--- config.mk ---
export PLATFORM = asap7
export DESIGN_NAME = individual_fitness_scorer
export DESIGN_NICKNAME = d
export VERILOG_FILES = /design/src/rtl/individual_eval_pkg.sv /design/src/rtl/popcount64.sv /design/src/rtl/individual_fitness_scorer.sv
export SDC_FILE = /design/constraint.sdc
export NUM_CORES = 1
export LEC_CHECK = 0
export BUFFER_PORTS_ARGS = -buffer_cell BUFx4_ASAP7_75t_R
export CORE_ASPECT_RATIO = 1.4
export CORE_MARGIN = 0.5
export CORE_UTILIZATION = 50
export CORNER = BC
export CTS_CLUSTER_SIZE = 24
export DETAILED_ROUTE_END_ITERATION = 8
export GPL_TIMING_DRIVEN = 0
export PLACE_DENSITY = 0.75
export SLEW_MARGIN = 20
export SYNTH_ARGS = -nofsm -noshare
export SYNTH_HDL_FRONTEND = slang
export SYNTH_SLANG_ARGS = --single-unit
--- constraint.sdc ---
# times in ps, capacitances in fF
create_clock -name clk -period 1286 [get_ports clk]
set_clock_uncertainty 10 [all_clocks]
set_input_delay 257.2 -clock clk [delete_from_list [all_inputs] [get_ports clk]]
set_output_delay 257.2 -clock clk [all_outputs]
set_load 3 [all_outputs]
--- src/rtl/individual_eval_pkg.sv ---
// Shared definitions for the individual fitness scorer.
//   W_DEF / NVEC_DEF     : default output-word width and vectors per run
//   ERR_W_DEF / CNT_W_DEF: accumulator widths matching the defaults
//   fsm_state_e          : scorer control states
package individual_eval_pkg;

    localparam int unsigned W_DEF     = 16;
    localparam int unsigned NVEC_DEF  = 256;
    localparam int unsigned ERR_W_DEF = $clog2(NVEC_DEF * 4 * W_DEF + 1);
    localparam int unsigned CNT_W_DEF = $clog2(NVEC_DEF + 1);

    typedef enum logic [1:0] {
        StIdle,
        StRun,
        StDrain,
        StReport
    } fsm_state_e;

endpackage

--- src/rtl/popcount64.sv ---
// Combinational population count.
//   vec_i : Width-bit input vector
//   cnt_o : number of set bits in vec_i
module popcount64 #(
    parameter int unsigned Width = 64,
    parameter int unsigned CntW  = $clog2(Width + 1)
) (
    input  logic [Width-1:0] vec_i,
    output logic [CntW-1:0]  cnt_o
);

    always_comb begin
        cnt_o = '0;
        for (int i = 0; i < Width; i++) begin
            cnt_o = cnt_o + CntW'(vec_i[i]);
        end
    end

endmodule

--- src/rtl/individual_fitness_scorer.sv ---
// Fitness scorer for evolved candidate blocks with four W-bit outputs.
// Each accepted beat is compared against golden outputs through a two-stage
// pipeline (XOR, then popcount/zero flag); mismatching bits and exact-match
// vectors are accumulated over NVEC beats, then a one-cycle done pulse
// presents the final result.
//   clk, rst            : clock, synchronous active-high reset
//   start               : begin a run (honoured in IDLE and REPORT only)
//   busy                : run in progress (RUN or DRAIN)
//   in_valid / in_ready : beat handshake
//   cand_y* / ref_y*    : candidate and golden output words
//   done                : one-cycle pulse when results are final
//   bit_err, vec_match  : mismatching bit total, fully-matching vector total
//   perfect             : bit_err == 0, latched on entry to REPORT
module individual_fitness_scorer
    import individual_eval_pkg::*;
#(
    parameter int unsigned W     = W_DEF,
    parameter int unsigned NVEC  = NVEC_DEF,
    parameter int unsigned ERR_W = $clog2(NVEC * 4 * W + 1),
    parameter int unsigned CNT_W = $clog2(NVEC + 1)
) (
    input  logic             clk,
    input  logic             rst,
    input  logic             start,
    output logic             busy,
    input  logic             in_valid,
    output logic             in_ready,
    input  logic [W-1:0]     cand_y3,
    input  logic [W-1:0]     cand_y2,
    input  logic [W-1:0]     cand_y1,
    input  logic [W-1:0]     cand_y0,
    input  logic [W-1:0]     ref_y3,
    input  logic [W-1:0]     ref_y2,
    input  logic [W-1:0]     ref_y1,
    input  logic [W-1:0]     ref_y0,
    output logic             done,
    output logic [ERR_W-1:0] bit_err,
    output logic [CNT_W-1:0] vec_match,
    output logic             perfect
);

    localparam int unsigned VecW = 4 * W;
    localparam int unsigned PopW = $clog2(VecW + 1);

    fsm_state_e       state_q, state_d;
    logic [CNT_W-1:0] cnt_q, cnt_d;
    logic [ERR_W-1:0] bit_err_q, bit_err_d;
    logic [CNT_W-1:0] vec_match_q, vec_match_d;
    logic             perfect_q, perfect_d;
    logic             done_q, done_d;

    logic             s1_valid_q, s1_valid_d;
    logic [VecW-1:0]  s1_xor_q, s1_xor_d;
    logic             s2_valid_q, s2_valid_d;
    logic [PopW-1:0]  s2_pop_q, s2_pop_d;
    logic             s2_zero_q, s2_zero_d;

    logic [PopW-1:0]  s1_pop;
    logic             accept;

    popcount64 #(
        .Width (VecW),
        .CntW  (PopW)
    ) u_popcount (
        .vec_i (s1_xor_q),
        .cnt_o (s1_pop)
    );

    // The last acceptance moves the FSM to DRAIN, so RUN alone implies room.
    assign in_ready = (state_q == StRun);
    assign accept   = in_valid && in_ready;

    always_comb begin
        state_d     = state_q;
        cnt_d       = cnt_q;
        bit_err_d   = bit_err_q;
        vec_match_d = vec_match_q;
        perfect_d   = perfect_q;
        done_d      = 1'b0;

        // Payload registers only load on a real transfer / valid stage.
        s1_valid_d = accept;
        s1_xor_d   = s1_xor_q;
        if (accept) begin
            s1_xor_d = {cand_y3 ^ ref_y3, cand_y2 ^ ref_y2,
                        cand_y1 ^ ref_y1, cand_y0 ^ ref_y0};
        end

        s2_valid_d = s1_valid_q;
        s2_pop_d   = s2_pop_q;
        s2_zero_d  = s2_zero_q;
        if (s1_valid_q) begin
            s2_pop_d  = s1_pop;
            s2_zero_d = (s1_xor_q == '0);
        end

        if (s2_valid_q) begin
            bit_err_d   = bit_err_q + ERR_W'(s2_pop_q);
            vec_match_d = vec_match_q + CNT_W'(s2_zero_q);
        end

        unique case (state_q)
            StIdle, StReport: begin
                if (start) begin
                    state_d     = StRun;
                    cnt_d       = '0;
                    bit_err_d   = '0;
                    vec_match_d = '0;
                    perfect_d   = 1'b0;
                end else if (state_q == StReport) begin
                    state_d = StIdle;
                end
            end
            StRun: begin
                if (accept) begin
                    cnt_d = cnt_q + 1'b1;
                    if (cnt_q == CNT_W'(NVEC - 1)) begin
                        state_d = StDrain;
                    end
                end
            end
            StDrain: begin
                // With S1 empty, the beat in S2 (if any) lands on this edge,
                // so bit_err_d is already the final total.
                if (!s1_valid_q) begin
                    state_d   = StReport;
                    done_d    = 1'b1;
                    perfect_d = (bit_err_d == '0);
                end
            end
            default: state_d = StIdle;
        endcase
    end

    always_ff @(posedge clk) begin
        if (rst) begin
            state_q     <= StIdle;
            cnt_q       <= '0;
            bit_err_q   <= '0;
            vec_match_q <= '0;
            perfect_q   <= 1'b0;
            done_q      <= 1'b0;
            s1_valid_q  <= 1'b0;
            s1_xor_q    <= '0;
            s2_valid_q  <= 1'b0;
            s2_pop_q    <= '0;
            s2_zero_q   <= 1'b0;
        end else begin
            state_q     <= state_d;
            cnt_q       <= cnt_d;
            bit_err_q   <= bit_err_d;
            vec_match_q <= vec_match_d;
            perfect_q   <= perfect_d;
            done_q      <= done_d;
            s1_valid_q  <= s1_valid_d;
            s1_xor_q    <= s1_xor_d;
            s2_valid_q  <= s2_valid_d;
            s2_pop_q    <= s2_pop_d;
            s2_zero_q   <= s2_zero_d;
        end
    end

    assign busy      = (state_q == StRun) || (state_q == StDrain);
    assign done      = done_q;
    assign bit_err   = bit_err_q;
    assign vec_match = vec_match_q;
    assign perfect   = perfect_q;

endmodule
==> flow_results.org, run 1 <==
** Status
- Run status :: finished, final reports clean

** Timing
- Total negative slack :: 0 ps
- Part of the cycle the worst path needs :: 54.2%
- Maximum clock rate :: 1.43 GHz
- The final number of hold-violating endpoints came to 0.
- Setup repair after global routing left no endpoint under its margin.
- Slew at the pin closest to its max-slew limit :: 96.3 ps
- The worst pin sits at a relative slew slack of 69.9%.
- Number of pins exceeding their max-slew limit in the final report :: 0
- The worst path needs 697 ps of the cycle, external delays included.
- Setup violations, final :: 0

** Yosys
- The synthesized design devotes to its leading area cell type 32.0% of total area.
- Cell variety after synth :: 37
- Nets in the synthesized netlist :: 939
- Total number of yosys warnings :: 1
- The average instance in the mapped netlist occupies 0.134 µm².
- Largest area contributor in the netlist :: DFFHQNx1_ASAP7_75t_R
- In this run, synthesis produced a sequential element count of 111.
- Mapped Area :: 101 µm²
- The cell count after synthesis came out at 753.
- Sorting the synthesized cells by area gives the leading types as DFFHQNx1_ASAP7_75t_R (32%), XOR2x2_ASAP7_75t_R (11%), FAx1_ASAP7_75t_R (11%), OA211x2_ASAP7_75t_R (8.6%), NAND2x1_ASAP7_75t_R (6.7%).
- After synthesis, flip-flops and latches occupy 32.0% of the total area.

** Layout
- Synth-to-Final Area Change :: 21.7%
- Antenna diode instance count :: 0
- The library cells used most frequently in the layout, excluding fill and tap cells, are BUFx4_ASAP7_75t_R (168), INVx1_ASAP7_75t_R (118), DFFHQNx1_ASAP7_75t_R (111).
- Nets@finish :: 1109
- Cells fill 61.6% of the core in the end.
- # fillers :: 1071
- Leaving out fill and tap cells, the most frequent cell in the layout is BUFx4_ASAP7_75t_R.
- Share of layout cells above drive strength 1 :: 47.6%

** Min path
- For hold timing, the worst endpoint is s2_pop_q[3].
- HP Start :: s2_pop_q[3]
- Class of the most critical hold timing path :: reg2reg
- Counting instances, the worst hold path has a depth of 1.

** Drt
- Detailed-routed wire length on M3 :: 996 µm
- Dividing the detail-routed wire length by the instance count gives 1.73 µm.
- Before antenna repair, the detailed router went through 4 iterations.
- M4 WL post-DR :: 134 µm
- Post-Route WL :: 1820 µm
- For this run, design rule violations remaining after detail routing come to 0.
- DRT M2 WL :: 585 µm
- Total vias in the final route :: 6731
- Using the TritonRoute via totals, the vias-per-cell ratio works out to 6.40.
- The count of nets left with antenna violations once routing finished came out at 0.
- The detailed router finished its first iteration with 122 violations.

** Place
- The congestion estimate from routability-driven global placement came to 0.570.
- Placed wire-length estimate :: 1560 µm
- Port buffer count :: 159

** Setup path
- Of all nets on the critical path, the largest fanout is 4.
- At the worst endpoint, the arrival time is 738 ps.
- Register-to-Register Setup Slack :: 589 ps
- Startpoint types :: flop
- Required time of the worst setup path :: 1327 ps
- Reg-to-reg critical path endpoint :: s2_pop_q[5]
- The number of cells on the worst reg-to-reg path is 23.
- The critical path is of the reg2reg type.
- Critical register-to-register path startpoint :: s1_xor_q[1]
- Worst setup EP type :: flop

** Pwr
- Leak Pwr :: 85.6 nW
- Worst VDD drop :: 2260 µV
- In this run the power density over the cells is 4730 nW/µm².

** Clocking
- For this design, the sink count on the clock tree is 111.
- The tree is rooted in a BUFx4_ASAP7_75t_R.
- In this run, post-CTS repair resized a total of 0 instances.
- Maximum level of the CTS H-tree :: 3
- Clock-pin slew on the worst setup and hold paths :: 25 ps
- TritonCTS built the clock tree.
- # Post-CTS Setup Buffers :: 0
- Total CTS buffers :: 9
- Source-to-sink clock delay at the later pin of the worst-skew pair :: 53 ps
- Buffers from clock root to sink, at most :: 2
- Hold_buf cts :: 0

** GRT
- All-Layer GR Usage :: 9.96%
- The number of global-route vias before repair was 6894.
- Entering global routing, the biggest net connects 20 pins.
- For this run the aggregate overflow at the end of global routing stands at 0.
- First-pass GRT wire length :: 2980 µm

** Floorplanning
- Standard-cell row count :: 62
- The die covers 232 µm².
- 160 I/O pins were placed.
- The floorplan step defined a core boundary enclosing 200 µm².
- Overall die height :: 17.8 µm
- The initial utilization of the core area, before any placement, comes to 50.7%.
- Measured along the x axis, the die boundary spans 13.0 µm.

** Job
- Maximum Capacitance Violations :: 0
-- sequential cells by signal, summed over array words and instances, names as in the netlist, 2 cells and up --
signal and count:
s1_xor_q 64, vec_match 9, bit_err 15, cnt_q 9, s2_pop_q 7, state_q 2
-- cell families after synthesis --
| family | after synthesis | synth area share, % |
|---|---|---|
| and+or+nand+nor | 207 | 18.5 |
| buffers and inverters | 150 | 7.66 |
| AOI/OAI and AO/OA | 127 | 14.7 |
| DFF | 111 | 32.0 |
| xor gates and xnor gates | 96 | 15.2 |
| adders and majority gates | 62 | 11.9 |
-- cell usage after synthesis, drive strengths merged --
master and count:
INV 118, DFFHQN 111, NAND2 77, OA211 75
XOR2 70, FA 54, BUF 32, OR2 26
XNOR2 26, AND2 23, OR3 19, AND3 17
NOR2 17, AO21 16, AND4 10, AND5 10
OAI21 9, MAJ 8, AOI21 7, OR4 6
OAI22 4, AO22 3, OA21 3, OA22 3
AO221 2, AO32 2, AOI211 2, OR5 2
AOI221 1
-- per-stage QoR --
stage	instances	hold slack, ps	total power [W]	worst slack (ps)	cell area (µm²)
3_3_place_gp	1036	33.9	0.000509	591	121
4_1_cts	1052	35.4	0.000585	587	123
5_1_grt	1052	37.2	0.000603	548	123
2_1_floorplan	753	32.9	0.000473	629	101
3_5_place_dp	1036	34.7	0.000512	585	121
6_report	1052	35.2	0.000583	589	123
-- final cells by class --
type	count	area [µm²]	area share (%)
Sequential cell	111	32.4	26.3
Buffer	32	2.60	2.11
Tap cell	124	3.62	2.94
Clock buffer	11	1.27	1.03
Multi-Input combinational cell	492	61.1	49.6
Clock inverter	5	0.802	0.651
Timing Repair Buffer	159	16.2	13.2
Inverter	118	5.16	4.19
-- where the power goes --
group          total [W]  internal (W)  leakage (nW)  switching [W]
sequential      0.000149      0.000139          18.2     0.00000917
clock          0.0000769     0.0000280          1.49      0.0000488
combinational   0.000357      0.000179          66.0       0.000178
-- per-layer routing --
metal / part of all wire (%) / track usage [%]
M7: 0 / 0
M6: 0 / 0
M5: 5.4 / 3.81
M4: 7.4 / 2.37
M3: 55 / 22.1
M2: 32 / 19.9
-- worst max-delay path by stage --
stage | start | endpoint | cells after the start
floorplan | s1_xor_q[0] | s2_pop_q[5] | 23
global placement | s1_xor_q[1] | s2_pop_q[5] | 23
detailed placement | s1_xor_q[1] | s2_pop_q[5] | 23
CTS | s1_xor_q[1] | s2_pop_q[5] | 23
global route | s1_xor_q[0] | s2_pop_q[5] | 23
finish | s1_xor_q[1] | s2_pop_q[5] | 23
-- critical path, stage by stage, from the launching register on --
cell and delay [ps]:
DFFHQNx1_ASAP7_75t_R 54, XNOR2x2_ASAP7_75t_R 31, FAx1_ASAP7_75t_R 30, INVx1_ASAP7_75t_R 14, FAx1_ASAP7_75t_R 38, INVx1_ASAP7_75t_R 16
FAx1_ASAP7_75t_R 43, INVx1_ASAP7_75t_R 14, FAx1_ASAP7_75t_R 39, INVx1_ASAP7_75t_R 15, FAx1_ASAP7_75t_R 42, INVx1_ASAP7_75t_R 16
FAx1_ASAP7_75t_R 39, INVx1_ASAP7_75t_R 12, FAx1_ASAP7_75t_R 46, FAx1_ASAP7_75t_R 52, FAx1_ASAP7_75t_R 34, INVx1_ASAP7_75t_R 12
MAJx2_ASAP7_75t_R 22, MAJx2_ASAP7_75t_R 25, MAJx2_ASAP7_75t_R 21, AO21x1_ASAP7_75t_R 19, OA211x2_ASAP7_75t_R 27, AO221x1_ASAP7_75t_R 22
Power figures use the tool's default switching activity.
==> run 2: changes to the inputs <==
==> constraint.sdc (replaced) <==
# times in ps, capacitances in fF
create_clock -name clk -period 670 [get_ports clk]
set_clock_uncertainty 10 [all_clocks]
set_input_delay 134 -clock clk [delete_from_list [all_inputs] [get_ports clk]]
set_output_delay 134 -clock clk [all_outputs]
set_load 3 [all_outputs]
==> flow_results.org, run 2 (synthesized netlist as in run 1, its figures left out) <==
** Clocking
- The register clock-pin slew on the reported worst setup and hold paths came to 27 ps (was 25 ps).
- The number of buffers inserted for hold repair after clock tree synthesis was 0 (unchanged).
- Buffers from clock root to sink, at most :: 2 (unchanged)
- Source-to-sink clock delay at the later pin of the worst-skew pair :: 53 ps (about the same)
- Maximum level of the CTS H-tree :: 3 (unchanged)
- The total clock sinks is 111 (unchanged).
- The number of clock buffers inserted by TritonCTS was 9 (unchanged).
- The root buffer cell was BUFx4_ASAP7_75t_R (unchanged).
- The CTS tree is done (unchanged).

** Setup path
- The capturing element type of the critical path is a flop (unchanged).
- The critical path required time is 701 ps (was 1327 ps).
- Maximum fanout encountered on the critical timing path :: 3 (was 4)
- The data arrival time of the critical path was 707 ps (was 738 ps).
- The startpoint type of the worst setup path is a flop (unchanged).
- Worst setup path class :: reg2reg (unchanged)

** Floorplanning
- Die width :: 13.0 µm (unchanged)
- Standard-cell row count :: 62 (unchanged)
- Core Region :: 200 µm² (unchanged)
- Overall die height :: 17.8 µm (unchanged)
- The starting density of the core is 50.7% (unchanged).
- Ports :: 160 (unchanged)
- Die area :: 232 µm² (unchanged)

** Timing
- Setup ws final :: -6.50 ps (was 589 ps)
- Maximum clock rate :: 1.48 GHz (was 1.43 GHz)
- Final hold viol count :: 0 (unchanged)
- The minimum period implied by the final worst setup slack is 677 ps (was 697 ps).
- The slew at the pin with the worst max-slew slack is 96.2 ps (was 96.3 ps).
- The relative max-transition margin came to 69.9% (about the same).
- Setup repair after global routing missed its margin: true (was false).
- Number of pins exceeding their max-slew limit in the final report :: 0 (unchanged)
- The final setup violation count was 2 (was 0).
- Part of the cycle the worst path needs :: 101% (was 54.2%)
- Total negative slack :: -8.00 ps (was 0 ps)

** Pwr
- The leakage dissipation came to 86.9 nW (was 85.6 nW).
- Worst VDD drop :: 4490 µV (was 2260 µV)
- Power after layout :: 0.00115 W (was 0.000583 W)
- The power density over the cells was 9260 nW/µm² (was 4730 nW/µm²).

** Layout
- Register containing the most flip-flops in the final layout :: s1_xor_q (unchanged)
- The net count of the finished layout came to 1119 (was 1109).
- The final design utilization is 62.1% (was 61.6%).
- # fillers :: 1067 (was 1071)
- Share of layout cells above drive strength 1 :: 48.4% (was 47.6%)
- Leading cell type in the layout, fill and taps excluded :: BUFx4_ASAP7_75t_R (unchanged)
- Highest-count cells in the layout ignoring fill and taps: BUFx4_ASAP7_75t_R (168), INVx1_ASAP7_75t_R (118), DFFHQNx1_ASAP7_75t_R (109) (was BUFx4_ASAP7_75t_R (168), INVx1_ASAP7_75t_R (118), DFFHQNx1_ASAP7_75t_R (111)).
- The final instance area is 124 µm² (was 123 µm²).
- Antenna diode instance count :: 0 (unchanged)
- Synth-to-Final Area Change :: 22.5% (was 21.7%)
- Flip-flop count of the largest register after layout :: 64 (unchanged)
- The final non-filler cell total is 1062 (was 1052).

** Drt
- M4 WL post-DR :: 125 µm (was 134 µm)
- DRT M2 WL :: 597 µm (was 585 µm)
- The total vias in the final route is 6757 (was 6731).
- The number of design-rule violations left by the first detailed-router iteration came to 129 (was 122).
- The via count normalized by instance count is 6.36 (was 6.40).
- Post-Route WL :: 1830 µm (was 1820 µm)
- The M3 wire length came to 1010 µm (was 996 µm).
- DRC errors left :: 0 (unchanged)
- The first-pass iteration count of the detailed router was 4 (unchanged).
- The final routed wire length divided by cell count was 1.72 µm (was 1.73 µm).
- The remaining antenna violation count after routing came to 0 (unchanged).

** Place
- Number of cells in the design after placement :: 1036 (unchanged)
- The weighted congestion at the end of routability-driven global placement came to 0.570 (unchanged).
- Cell area after placement :: 121 µm² (unchanged)
- Placed wire-length estimate :: 1560 µm (unchanged)
- Port buffer count :: 159 (unchanged)

** Status
- Run status :: finished, violations left (was finished, final reports clean)
- Violations in the final reports :: setup timing

** GRT
- The number of global-route vias before repair came to 6935 (was 6894).
- The aggregate global routing overflow was 0 (unchanged).
- The overall track demand over capacity in global routing came to 10.0% (was 9.96%).
- Largest net degree at the start of global routing :: 20 (unchanged)
- First-pass GRT wire length :: 3000 µm (was 2980 µm)

** Job
- Maximum Capacitance Violations :: 0 (unchanged)

** Min path
- The worst min-delay path class is reg2reg (unchanged).
run 2: cell count changes in the layout (fill, tap and decap cells not counted), sizes merged:
| cell | delta |
|---|---|
| BUF | +10 |
run 2: cell type report:
| cell class | count | area (µm²) | area share [%] |
|---|---|---|---|
| Buffer | 32 | 2.60 | 2.09 |
| Clock buffer | 11 | 1.27 | 1.02 |
| Clock inverter | 5 | 0.802 | 0.647 |
| Sequential cell | 111 | 32.4 | 26.1 |
| Tap cell | 124 | 3.62 | 2.92 |
| Timing Repair Buffer | 169 | 17.1 | 13.8 |
| Inverter | 118 | 5.16 | 4.16 |
| Multi-Input combinational cell | 492 | 61.1 | 49.2 |
run 2: final timing paths:
check | slack (ps) | startpoint | end | cells past startpoint
max | -7 | s1_xor_q[30] | s2_pop_q[4] | 20
min | 35 | s2_pop_q[3] | s2_pop_q[3] | 1
max reg2reg | -7 | s1_xor_q[30] | s2_pop_q[4] | 20
min reg2reg | 35 | s2_pop_q[3] | s2_pop_q[3] | 1
run 2: stage by stage:
step	setup slack, ps	hold slack, ps
2_1_floorplan	12.6	32.9
3_3_place_gp	-25.0	33.9
3_5_place_dp	-31.3	34.7
4_1_cts	-14.7	35.4
5_1_grt	-37.9	37.3
6_report	-6.50	35.3
run 2: power breakdown:
group / switching [W] / internal [W] / total (W)
clock: 0.0000939 / 0.0000538 / 0.000148
sequential: 0.0000172 / 0.000268 / 0.000285
combinational: 0.000349 / 0.000367 / 0.000716
run 2: worst max-delay path: stages, from the launching register on:
cell and delay (ps):
DFFHQNx1_ASAP7_75t_R 51, FAx1_ASAP7_75t_R 42, INVx1_ASAP7_75t_R 13, FAx1_ASAP7_75t_R 50
FAx1_ASAP7_75t_R 60, FAx1_ASAP7_75t_R 51, INVx1_ASAP7_75t_R 16, FAx1_ASAP7_75t_R 39
INVx1_ASAP7_75t_R 13, FAx1_ASAP7_75t_R 40, INVx1_ASAP7_75t_R 15, FAx1_ASAP7_75t_R 43
FAx1_ASAP7_75t_R 50, FAx1_ASAP7_75t_R 29, BUFx3_ASAP7_75t_R 20, FAx1_ASAP7_75t_R 17
MAJx2_ASAP7_75t_R 25, MAJx2_ASAP7_75t_R 21, XNOR2x2_ASAP7_75t_R 21, XNOR2x2_ASAP7_75t_R 25
OAI22x1_ASAP7_75t_R 10
run 2: what timing repair did:
action	CTS	global route
setup endpoints to repair	3	4
resized for setup	2	0
pin swaps	4	11
endpoints found under the hold margin	0	0
setup buffers	8	2
run 2: layer usage:
metal,up-vias,track usage [%],share of wire (%)
M7,-,0,0
M1,2699,-,-
M2,3616,19.9,33
M3,334,22.4,55
M4,102,2.37,6.8
M6,2,0,0
M5,4,3.77,5.2
